`src/rtl/maze_mem_scheduler.sv`:
```
// maze_mem_scheduler: arbitrates the maze cell memory between host cell access and solver neighbour scans
module maze_mem_scheduler #(
    parameter int N  = 16,
    parameter int AW = 4
) (
    input  logic          i_clk,
    input  logic          i_rst,
    input  logic          i_h_req,
    input  logic          i_h_we,
    input  logic [AW-1:0] i_h_row,
    input  logic [AW-1:0] i_h_col,
    input  logic          i_h_wdata,
    output logic          o_h_gnt,
    output logic          o_h_rvalid,
    output logic          o_h_rdata,
    input  logic          i_s_req,
    input  logic [AW-1:0] i_s_row,
    input  logic [AW-1:0] i_s_col,
    output logic          o_s_gnt,
    output logic          o_s_done,
    output logic [3:0]    o_s_moves,
    output logic          o_m_en,
    output logic          o_m_we,
    output logic [AW-1:0] o_m_row,
    output logic [AW-1:0] o_m_col,
    output logic          o_m_wdata,
    input  logic          i_m_rdata
);
    typedef enum logic [1:0] {IDLE, SCAN, WAIT} state_t;
    state_t        r_state, w_next;
    logic          r_pri;
    logic [1:0]    r_dir;
    logic [AW-1:0] r_row, r_col;
    logic [2:0]    r_acc;
    logic          r_inb;
    logic [3:0]    r_s_moves;
    logic          r_s_done;
    logic          r_h_rvalid;
    logic          w_idle, w_scan, w_h_gnt, w_s_gnt, w_inb, w_bit;
    logic [AW:0]   w_nr, w_nc;
    assign w_idle  = (r_state == IDLE) && !i_rst;
    assign w_scan  = r_state == SCAN;
    assign w_h_gnt = w_idle && i_h_req && (!i_s_req || !r_pri);
    assign w_s_gnt = w_idle && i_s_req && (!i_h_req || r_pri);
    // one extra bit lets underflow (0-1) and overflow (N-1+1) both show up as >= N
    assign w_nr  = {1'b0, r_row} + ((r_dir == 2'd0) ? {(AW+1){1'b1}} : (r_dir == 2'd2) ? (AW+1)'(1) : '0);
    assign w_nc  = {1'b0, r_col} + ((r_dir == 2'd3) ? {(AW+1){1'b1}} : (r_dir == 2'd1) ? (AW+1)'(1) : '0);
    assign w_inb = (w_nr < (AW+1)'(N)) && (w_nc < (AW+1)'(N));
    assign w_bit = r_inb & ~i_m_rdata;
    // state register
    always_ff @(posedge i_clk) begin
        r_state <= i_rst ? IDLE : w_next;
    end
    // next state: a scan is four SCAN cycles plus one WAIT to collect the last read
    always_comb begin
        w_next = (r_state == IDLE) ? (w_s_gnt ? SCAN : IDLE) :
                 (r_state == SCAN) ? ((r_dir == 2'd3) ? WAIT : SCAN) : IDLE;
    end
    // outputs: host drives memory directly in its grant cycle, scans drive in-bounds neighbour reads
    always_comb begin
        o_h_gnt   = w_h_gnt;
        o_s_gnt   = w_s_gnt;
        o_m_en    = w_h_gnt || (w_scan && w_inb);
        o_m_we    = w_h_gnt && i_h_we;
        o_m_wdata = w_h_gnt && i_h_we && i_h_wdata;
        o_m_row   = w_h_gnt ? i_h_row : (w_scan && w_inb) ? w_nr[AW-1:0] : '0;
        o_m_col   = w_h_gnt ? i_h_col : (w_scan && w_inb) ? w_nc[AW-1:0] : '0;
    end
    // datapath: priority toggle, scan latch, move accumulation shifted in as reads return
    always_ff @(posedge i_clk) begin
        if (i_rst) begin
            r_pri      <= 1'b0;
            r_dir      <= '0;
            r_row      <= '0;
            r_col      <= '0;
            r_acc      <= '0;
            r_inb      <= 1'b0;
            r_s_moves  <= '0;
            r_s_done   <= 1'b0;
            r_h_rvalid <= 1'b0;
        end else begin
            r_h_rvalid <= w_h_gnt && !i_h_we;
            r_s_done   <= r_state == WAIT;
            if (w_h_gnt) r_pri <= 1'b1;
            else if (w_s_gnt) r_pri <= 1'b0;
            if (w_s_gnt) begin
                r_row <= i_s_row;
                r_col <= i_s_col;
                r_acc <= '0;
                r_dir <= '0;
            end
            if (w_scan) begin
                r_dir <= r_dir + 2'd1;
                r_inb <= w_inb;
                r_acc <= {w_bit, r_acc[2:1]};
            end
            if (r_state == WAIT) r_s_moves <= {w_bit, r_acc};
        end
    end
    assign o_h_rvalid = r_h_rvalid;
    assign o_h_rdata  = r_h_rvalid & i_m_rdata;
    assign o_s_done   = r_s_done;
    assign o_s_moves  = r_s_moves;
endmodule

```
`config.mk`:
```
export PLATFORM = ihp-sg13g2
export DESIGN_NAME = maze_mem_scheduler
export DESIGN_NICKNAME = d
export VERILOG_FILES = /design/src/rtl/maze_mem_scheduler.sv
export SDC_FILE = /design/constraint.sdc
export NUM_CORES = 1
export LEC_CHECK = 0
export BUFFER_PORTS_ARGS = -buffer_cell sg13g2_buf_2
export CAP_MARGIN = 20
export CORE_MARGIN = 20
export CORE_UTILIZATION = 45
export CTS_CLUSTER_DIAMETER = 50
export DETAILED_ROUTE_END_ITERATION = 16
export HOLD_SLACK_MARGIN = 0.08
export PLACE_DENSITY = 0.77
export SLEW_MARGIN = 0
export SYNTH_ARGS = -nofsm -noshare
export SYNTH_HDL_FRONTEND = slang
export SYNTH_SLANG_ARGS = --single-unit
```
`constraint.sdc`:
```
create_clock -name i_clk -period 1.39 [get_ports i_clk]
set_clock_uncertainty 0.05 [all_clocks]
set_input_delay 0.0695 -clock i_clk [delete_from_list [all_inputs] [get_ports i_clk]]
set_output_delay 0.0695 -clock i_clk [all_outputs]
set_load 0.01 [all_outputs]
```
# Yosys cells after proc, flatten, opt, wreduce, memory -nomap -nowiden
# Cells that the tools add are included.
# word_totals
reg_bits,23
latch_bits,0
mem_bits_rw,0
rom_bits,0
inputBits,23
out_inout_bits,20
wordCells,63
memories,0
# classes
n_addsub,3
mul,0
div,0
n_lt_le_gt_ge,2
eq_ne,5
n_shift,0
mux,18
bitwise_logic,3
reduce_logical,22
# op_table
cell,n
2-to-1 mux 4 bit,4
adder 4 x 5 -> 5 bit,2
logical AND 1 bit,10
"< comparator 5 bit, second input constant",2
2-to-1 mux 2 bit,5
2-to-1 mux 5 bit,2
"== test 2 bit, second input constant",3
2-to-1 mux 3 bit,2
zero test 1 bit,5
2-to-1 mux 1 bit,5
"== test 2 x 1 -> 1 bit, second input constant",2
zero test 2 bit,2
nonzero test 2 bit,2
logical OR 1 bit,3
"adder 2 x 1 -> 2 bit, second input constant",1
bitwise AND 1 bit,2
NOT 1 bit,1

# Depth between registers and ports, before layout
# Gate-level depths: netlist of run 1.
# depth
word_depth,9
ltp_mapped,7
mapped_depth_nobuf,6

# Least setup slack after synthesis of run 1
# OpenSTA, ideal clock, no wires.
# synth_timing
path_kind,register to register
startpoint,reg r_row[0]
endpoint,reg r_inb
setup_time_ns,0.126
arrival_time_ns,0.814
t_required_ns,1.214
slack_ns,0.400
path_stages_with_launch,6
n_path_buf,1
period_less_slack_ns,0.990
path_cell_list,dfrbpq_1 > or4_1 > mux2_1 > a22oi_1 > buf_8 > a21oi_1
# synth_via
elab_chain_cells,3
# synth_lines
element,line_no,text
start: declaration,33,"logic [AW-1:0] r_row, r_col;"
start signal: assignment,87,r_row <= i_s_row;
adder 4 x 5 -> 5 bit,46,"assign w_nr = {1'b0, r_row} + ((r_dir == 2'd0) ? {(AW+1){1'b1}} : (r_dir == 2'd2) ? (AW+1)'(1) : '0);"
< comparator 5 bit,48,assign w_inb = (w_nr < (AW+1)'(N)) && (w_nc < (AW+1)'(N));
logical AND 1 bit,48,
end signal: assignment,94,r_inb <= w_inb;
end: declaration,35,logic r_inb;
# No other way between the ends.
# A chain may end at the register's enable or synchronous reset.

# Worst setup path after layout of run 1
# layout_timing
startpoint,reg r_row[1]
endpoint,out o_m_row[1]
# layout_via
elab_chain_cells,6
# layout_lines
element,line_no,text
adder 4 x 5 -> 5 bit *,46,
< comparator 5 bit,48,
logical AND 1 bit,48,
logical AND 1 bit,66,o_m_row = w_h_gnt ? i_h_row : (w_scan && w_inb) ? w_nr[AW-1:0] : '0;
2-to-1 mux 4 bit * (2 in series),66,
end: declaration,24,"output logic [AW-1:0] o_m_row,"
# Every way passes the cells marked *; elsewhere a longest branch is shown, timed or not.

==> out/qor.yml, run 1 <==
wire_per_inst_um: 19.4
max_cap_violations: 0
num_vias: 1270
tightest_slew_ps: 182
rows: 18
die_area_sq_um: 12700
antenna_found_initial: 0
yosysSeqAreaShare_pct: 47.3
num_tap_cells: 0
clock_tree.buffer_depth: 2
antenna_cells: 0
synth_cells: 157
crit_buf_inv: 2
rsz0062_at_grt: "false"
power_leakage_nw: 123
first_iter_violations: 40
reg2reg_setup_slack_ps: 270
ant_nets: 0
min-delay-start: "i_s_req"
io_buffers: 42
period_share_pct: 95.1
fmax_mhz: 757
yosysTopAreaCell: "dfrbpq_1"
fp.coreArea_sq_um: 4930
yosysWarnings: 1
slew_headroom_pct: 92.8
cts_buffers: 5
cpPeakStageDelay_ps: 240
ys_ff_latch: 23
preCtsSetupSlack_ps: 262
gr-total-overflow: 0
dpl.hpwl_um: 3800
r2r_start: "r_state[0]"
yosys_most_used_dff: "dfrbpq_1"
clock_sinks: 23
grt.total_usage_pct: 5.35
gp_congestion: 0.475
synth_area_sq_um: 2380
grt_first_pass_wirelength_um: 7460
status: "completed"
yosysTopAreaCellShare_pct: 47.3
final.setup.tns_ps: 0
ios: 43
ys_top_cells_by_count: "nand2_1, dfrbpq_1, a21oi_1"
area_growth_pct: 36.6
setup_slack_ps: 68.3
startpoint_type: "flop"
die_x_um: 113
avgViaCountPerCell: 5.10
r2r_cells: 6
clk_pin_slew_ps: 40
synthTopCellsByArea: "dfrbpq_1, nand2_1, a21oi_1"
min_to: "r_row[0]"
cts_tree: "done"
post-route-util_pct: 66.0
min_path_type: "input pin to flop"
total_power_mw: 1.44
htree_num_levels: 2
path_delay_family: "simple AND/OR/NAND/NOR gates"
drive_above_1_share_pct: 22.5
first_pass_iters: 4
drv_fanout: 0
chipHeight_um: 113
worstPathMaxFanout: 6
wirelength_um: 4830
setup_viol: 0
drc: 0
pwr_density_cell_nw_per_um2: 442
crit_required_ps: 1270
critical_path_class: "flop to output pin"
grt_max_degree: 9
vdd_ir_drop_max_v: 0.00518
avgSynthCellArea_sq_um: 15.2
start_util_pct: 48.3
synth.distinct_cells: 29
whs_path_depth: 5
worst_ep_arrival_time_ps: 1200
final_cells: 249
period_needed_ps: 1320
slowest_stage: "or4_1"
crit_top_cell: "buf_2"
r2r_end: "r_row[3]"
placed_cells: 227
clk_latency_ps: 190
slew_viol_final: 0
synth.most_common_cell: "nand2_1"
critical_path.cell_chain: "or4_1, mux2_1, a22oi_1, buf_2, o21ai_1, buf_2"
final_hold_viol_count: 0
num-fill-cells: 255
grt_pass1_vias: 1273
fin_nets: 273
cts-root-buf: "buf_4"
worstSetupEndpointType: "output pin"
-- per-stage QoR --
step / cell area (sq um) / hold slack (ps)
floorplan: 2540 / 72.3
detailed placement: 2930 / 146
finish: 3260 / 153
global route: 3260 / 156
global placement: 2930 / 142
CTS: 3230 / 146
-- area by class of cell --
class,count,area [sq um],area share (%)
flip-flops and latches,23,1130,34.7
multi-input cells,122,1130,34.6
repair buffers,73,737,22.6
tie cells,23,167,5.13
clock buffers,5,72.6,2.23
inverters,2,16.3,0.502
clock inverters,1,5.44,0.167
-- cells in the final DEF, fill, tap and decap left out, types with 2 or more instances in the layout --
cell type      Yosys  layout
dlygate4sd3_1      0      14
xnor2_1            4       4
and2_1             4       4
buf_1              3      15
inv_1              1       2
nor2_1             5       5
tiehi              1      23
nand3_1            5       5
dfrbpq_2           0       2
a21oi_1           21      21
nand2_1           42      42
buf_2              4      44
nand3b_1           2       2
xor2_1             6       6
dfrbpq_1          23      21
o21ai_1           11      11
nor2b_1            4       4
buf_4              0       5
nand2b_1           5       5
nor3_1             3       3
-- worst max path at each step --
stage                        start          to  cells after the start
final                     r_row[1]  o_m_row[1]                      6
after global routing      r_row[1]  o_m_col[2]                      6
after CTS                 r_row[0]  o_m_row[2]                      6
after detailed placement  r_row[0]  o_m_row[2]                      6
after global placement    r_row[0]  o_m_row[1]                      6
after floorplan           r_row[0]       r_inb                      5
-- cell families (layout without fill, tap and decap cells) --
family | Yosys count | in the layout | synth area share (%)
xor gates and xnor gates | 10 | 10 | 6.09
and+or+nand+nor | 77 | 77 | 27.3
DFF | 23 | 23 | 47.3
muxes | 1 | 1 | 0.762
AOI/OAI and AO/OA | 34 | 34 | 13.2
other | 1 | 23 | 0.305
buffers and inverters | 11 | 81 | 5.10
-- state kept, by name, indices dropped and copies added, names as in the netlist --
name and cells:
r_dir 2, o_s_done 1, r_inb 1, r_row 4, r_pri 1, o_h_rvalid 1, o_s_moves 4, r_col 4
r_state 2, r_acc 3
-- metal layers --
layer	up-vias	GRT usage, %	wire (um)
Metal1	701	-	-
Metal2	552	13.3	2600
Metal3	15	8.65	2140
Metal4	2	0	72
Metal5	-	0	19
-- worst min-delay path, delay by kind of cell --
| kind | cells | cell delay (ps) |
|---|---|---|
| buf+inv | 2 | 120 |
| compound gates | 1 | 50 |
| simple gates | 2 | 120 |
-- power breakdown --
group	internal (mW)	total [mW]	switching [mW]
sequential	0.926	0.944	0.0185
combinational	0.112	0.211	0.0994
clock	0.135	0.282	0.147
total	1.17	1.44	0.265
-- timing repair --
| item | in CTS | in global routing |
|---|---|---|
| setup buffers | 0 | 2 |
| hold buffers | 14 | 0 |
| hold endpoints to repair | 12 | 0 |
| setup endpoints to repair | 0 | 9 |
| resized for setup | 0 | 5 |
No activity file was read; power rests on OpenSTA's default activity.
==> run 2: changes to the inputs <==
Settings changed: CORE_UTILIZATION 45 to 30, PLACE_DENSITY 0.77 to 0.57.
==> out/qor.yml, run 2 (synthesized netlist as in run 1, its figures left out) <==
mostFrequentLayoutCells: "buf_2, nand2_1, tiehi, a21oi_1, dfrbpq_1"
clock_sinks: 23
setup_slack_ps: 68.4
rows: 22
critical_path_class: "flop to output pin"
grt.total_usage_pct: 4.21
avgViaCountPerCell: 4.92
fp.coreArea_sq_um: 7380
design_area_sq_um: 3250
r2r_end: "r_col[0]"
final.setup.tns_ps: 0
fin_nets: 272
num_tap_cells: 0
crit_start: "r_row[0]"
min_path_type: "input pin to flop"
clk_latency_ps: 190
startpoint_type: "flop"
drc: 0
final_hold_viol_count: 0
placed_cells: 226
drv_fanout: 0
die_x_um: 129
vdd_ir_drop_max_v: 0.00283
endpoint: "o_m_col[1]"
grt_max_degree: 9
max_cap_violations: 0
total_power_mw: 1.44
clock_tree.buffer_depth: 2
cts-root-buf: "buf_4"
io_buffers: 42
slew_viol_final: 0
gr-total-overflow: 0
reg2reg_setup_slack_ps: 270
start_util_pct: 32.3
gp_congestion: 0.498
wirelength_um: 4950
power_leakage_nw: 271
worstPathMaxFanout: 8
wire_per_inst_um: 20.0
chipHeight_um: 129
final_common_cell: "buf_2"
num_vias: 1220
tightest_slew_ps: 224
period_share_pct: 95.1
drive_above_1_share_pct: 24.2
r2r_start: "r_state[1]"
first_pass_iters: 4
setup_viol: 0
worstSetupEndpointType: "output pin"
whs_ps: 96.4
dpl.hpwl_um: 3930
first_iter_violations: 48
htree_num_levels: 2
post-route-util_pct: 44.0
period_needed_ps: 1320
crit_required_ps: 1270
area_growth_pct: 36.5
pwr_density_cell_nw_per_um2: 442
cts_tree: "done"
antenna_cells: 0
die_area_sq_um: 16700
antenna_found_initial: 0
worst_ep_arrival_time_ps: 1200
preCtsSetupSlack_ps: 162
ios: 43
grt_first_pass_wirelength_um: 7610
grt_pass1_vias: 1258
placed_cell_area_sq_um: 2920
rsz0062_at_grt: "true"
fmax_mhz: 757
final_cells: 248
status: "completed"
clk_pin_slew_ps: 40
slew_headroom_pct: 91.1
ant_nets: 0
cts_buffers: 5
r2r_cells: 6
## run 2: layer usage
layer	track usage, %	routed length (um)	part of all wire (%)
Metal3	6.75	2180	44
Metal2	10.5	2740	55
Metal4	0	32	0.65
Metal5	0	0	0
## run 2: worst min-delay path by stage
| stage | start | to | slack [ps] | cells past startpoint |
|---|---|---|---|---|
| floorplan | i_h_we | o_h_rvalid | 70 | 1 |
| global placement | i_h_we | o_h_rvalid | 140 | 2 |
| detailed placement | i_h_we | o_h_rvalid | 140 | 2 |
| CTS | i_rst | r_pri | 80 | 3 |
| global route | i_h_req | r_pri | 100 | 3 |
| finish | i_rst | o_s_moves[2] | 100 | 3 |
## run 2: worst max-delay path: stages, from the launching register on
cell and delay (ps):
dfrbpq_2 220, or4_1 230, mux2_1 130, a22oi_1 140, buf_8 130, o21ai_1 60, buf_2 100
## run 2: repair_timing
item,CTS,global route
setup endpoints to repair,7,9
resized for setup,2,8
setup buffers,0,4
hold buffers,11,1
hold endpoints to repair,14,1
pin swaps,0,7
## run 2: report_power, final
group	internal, mW	switching (mW)
Sequential	0.927	0.0191
Combinational	0.112	0.101
Clock	0.135	0.142
Total	1.17	0.262
## run 2: final cells by class
cell class	instances	area [sq um]
fillers	480	4130
multi-input cells	122	1130
clock inverters	1	5.44
flip-flops and latches	23	1130
clock buffers	5	72.6
tie cells	23	167
inverters	2	18.1
repair buffers	72	728
==> run 3: changes to the inputs <==
Settings changed: CAP_MARGIN 20 to unset.
Clock period 1.39 ns to 1.25 ns, I/O delays scaled along.
==> out/qor.yml, run 3 (synthesized netlist as in run 1, its figures left out) <==
min_to: "o_s_moves[1]"
slew_viol_final: 0
tightest_slew_ps: 169
total_power_mw: 1.61
drv_fanout: 0
start_util_pct: 32.3
post-route-util_pct: 45.6
final.setup.tns_ps: -82.4
final_hold_viol_count: 0
final_common_cell: "buf_2"
die_area_sq_um: 16700
clock_sinks: 23
slew_headroom_pct: 93.3
fin_nets: 287
ant_nets: 0
status: "complete, but fails checks"
setup_slack_ps: -21.1
gr-total-overflow: 0
gp_congestion: 0.501
crit_top_cell: "buf_2"
r2r_cells: 6
num_tap_cells: 0
placed_cells: 229
num_vias: 1285
whs_ps: 142
critical_path_class: "flop to output pin"
rsz0062_at_grt: "true"
drt-metal2-wl_um: 2850
routed.top_layer: "Metal4"
cts-root-buf: "buf_4"
die_x_um: 129
grt_max_degree: 9
reg2reg_setup_slack_ps: 160
dpl.hpwl_um: 4050
pwr_density_cell_nw_per_um2: 477
min_path_type: "input pin to flop"
antenna_cells: 0
clk_latency_ps: 190
vdd_ir_drop_max_v: 0.00257
grt_pass1_vias: 1347
min-delay-start: "i_rst"
design_area_sq_um: 3370
whs_path_depth: 3
cpPeakStageDelay_ps: 210
drive_above_1_share_pct: 24.7
rows: 22
first_pass_iters: 5
ios: 43
crit_required_ps: 1140
drc: 0
cts_buffers: 5
wl_metal4_um: 25
slowest_stage: "or4_1"
mostFrequentLayoutCells: "buf_2, nand2_1, buf_1, tiehi, a21oi_1"
clock_tree.buffer_depth: 2
wl_metal3_um: 2300
worstPathMaxFanout: 5
violations: "setup timing"
power_leakage_nw: 266
r2r_end: "r_inb"
worstSetupEndpointType: "output pin"
antenna_found_initial: 0
avgViaCountPerCell: 4.89
period_share_pct: 102
wire_per_inst_um: 19.7
final_cells: 263
chipHeight_um: 129
startpoint_type: "flop"
htree_num_levels: 2
setup_viol: 7
io_buffers: 42
path_delay_family: "buffers and inverters"
placed_cell_area_sq_um: 2940
area_growth_pct: 41.4
preCtsSetupSlack_ps: 93.2
period_needed_ps: 1270
crit_buf_inv: 2
grt.total_usage_pct: 4.37
fp.coreArea_sq_um: 7380
worst_ep_arrival_time_ps: 1160
first_iter_violations: 33
r2r_start: "r_row[1]"
fmax_mhz: 787
grt_first_pass_wirelength_um: 8050
cts_tree: "done"
clk_pin_slew_ps: 40
max_cap_violations: 0
critical_path.cell_chain: "or4_1, mux2_1, a22oi_1, buf_2, o21ai_1, buf_2"
wirelength_um: 5180
run 3: report_power, final:
group          switching, mW  internal, mW
sequential            0.0176          1.03
clock                  0.153         0.150
combinational          0.122         0.132
run 3: layer usage:
layer   global-route usage, %  vias to the layer above
Metal4                      0                        0
Metal5                      0                        -
Metal3                   7.01                       10
Metal2                   10.9                      547
Metal1                      -                      728
run 3: area by class of cell:
type | count | area (sq um)
tie | 23 | 167
inverter | 2 | 16.3
sequential | 23 | 1140
timing repair buffer | 87 | 820
multi-input combinational | 122 | 1150
clock inverter | 1 | 5.44
clock buffer | 5 | 72.6
fill | 464 | 4020
run 3: what timing repair did:
action | CTS | global route
resized for setup | 9 | 3
hold buffers | 11 | 0
setup buffers | 10 | 7
hold endpoints to repair | 13 | 0
pin swaps | 9 | 5
setup endpoints to repair | 10 | 14
gates cloned | 0 | 0
run 3: worst max-delay path by stage:
stage,startpoint,to,slack [ps],cells after the start
global route,r_row[1],o_m_row[1],-110,6
floorplan,r_row[0],r_inb,260,5
detailed placement,r_state[1],r_col[2],90,6
CTS,r_row[2],o_m_row[1],-30,6
global placement,r_state[1],r_col[1],100,6
finish,r_row[1],o_m_col[2],-20,6
run 3: tightest hold or removal path, stage by stage:
cell and delay (ps):
buf_2 70, buf_1 160, a21oi_1 50
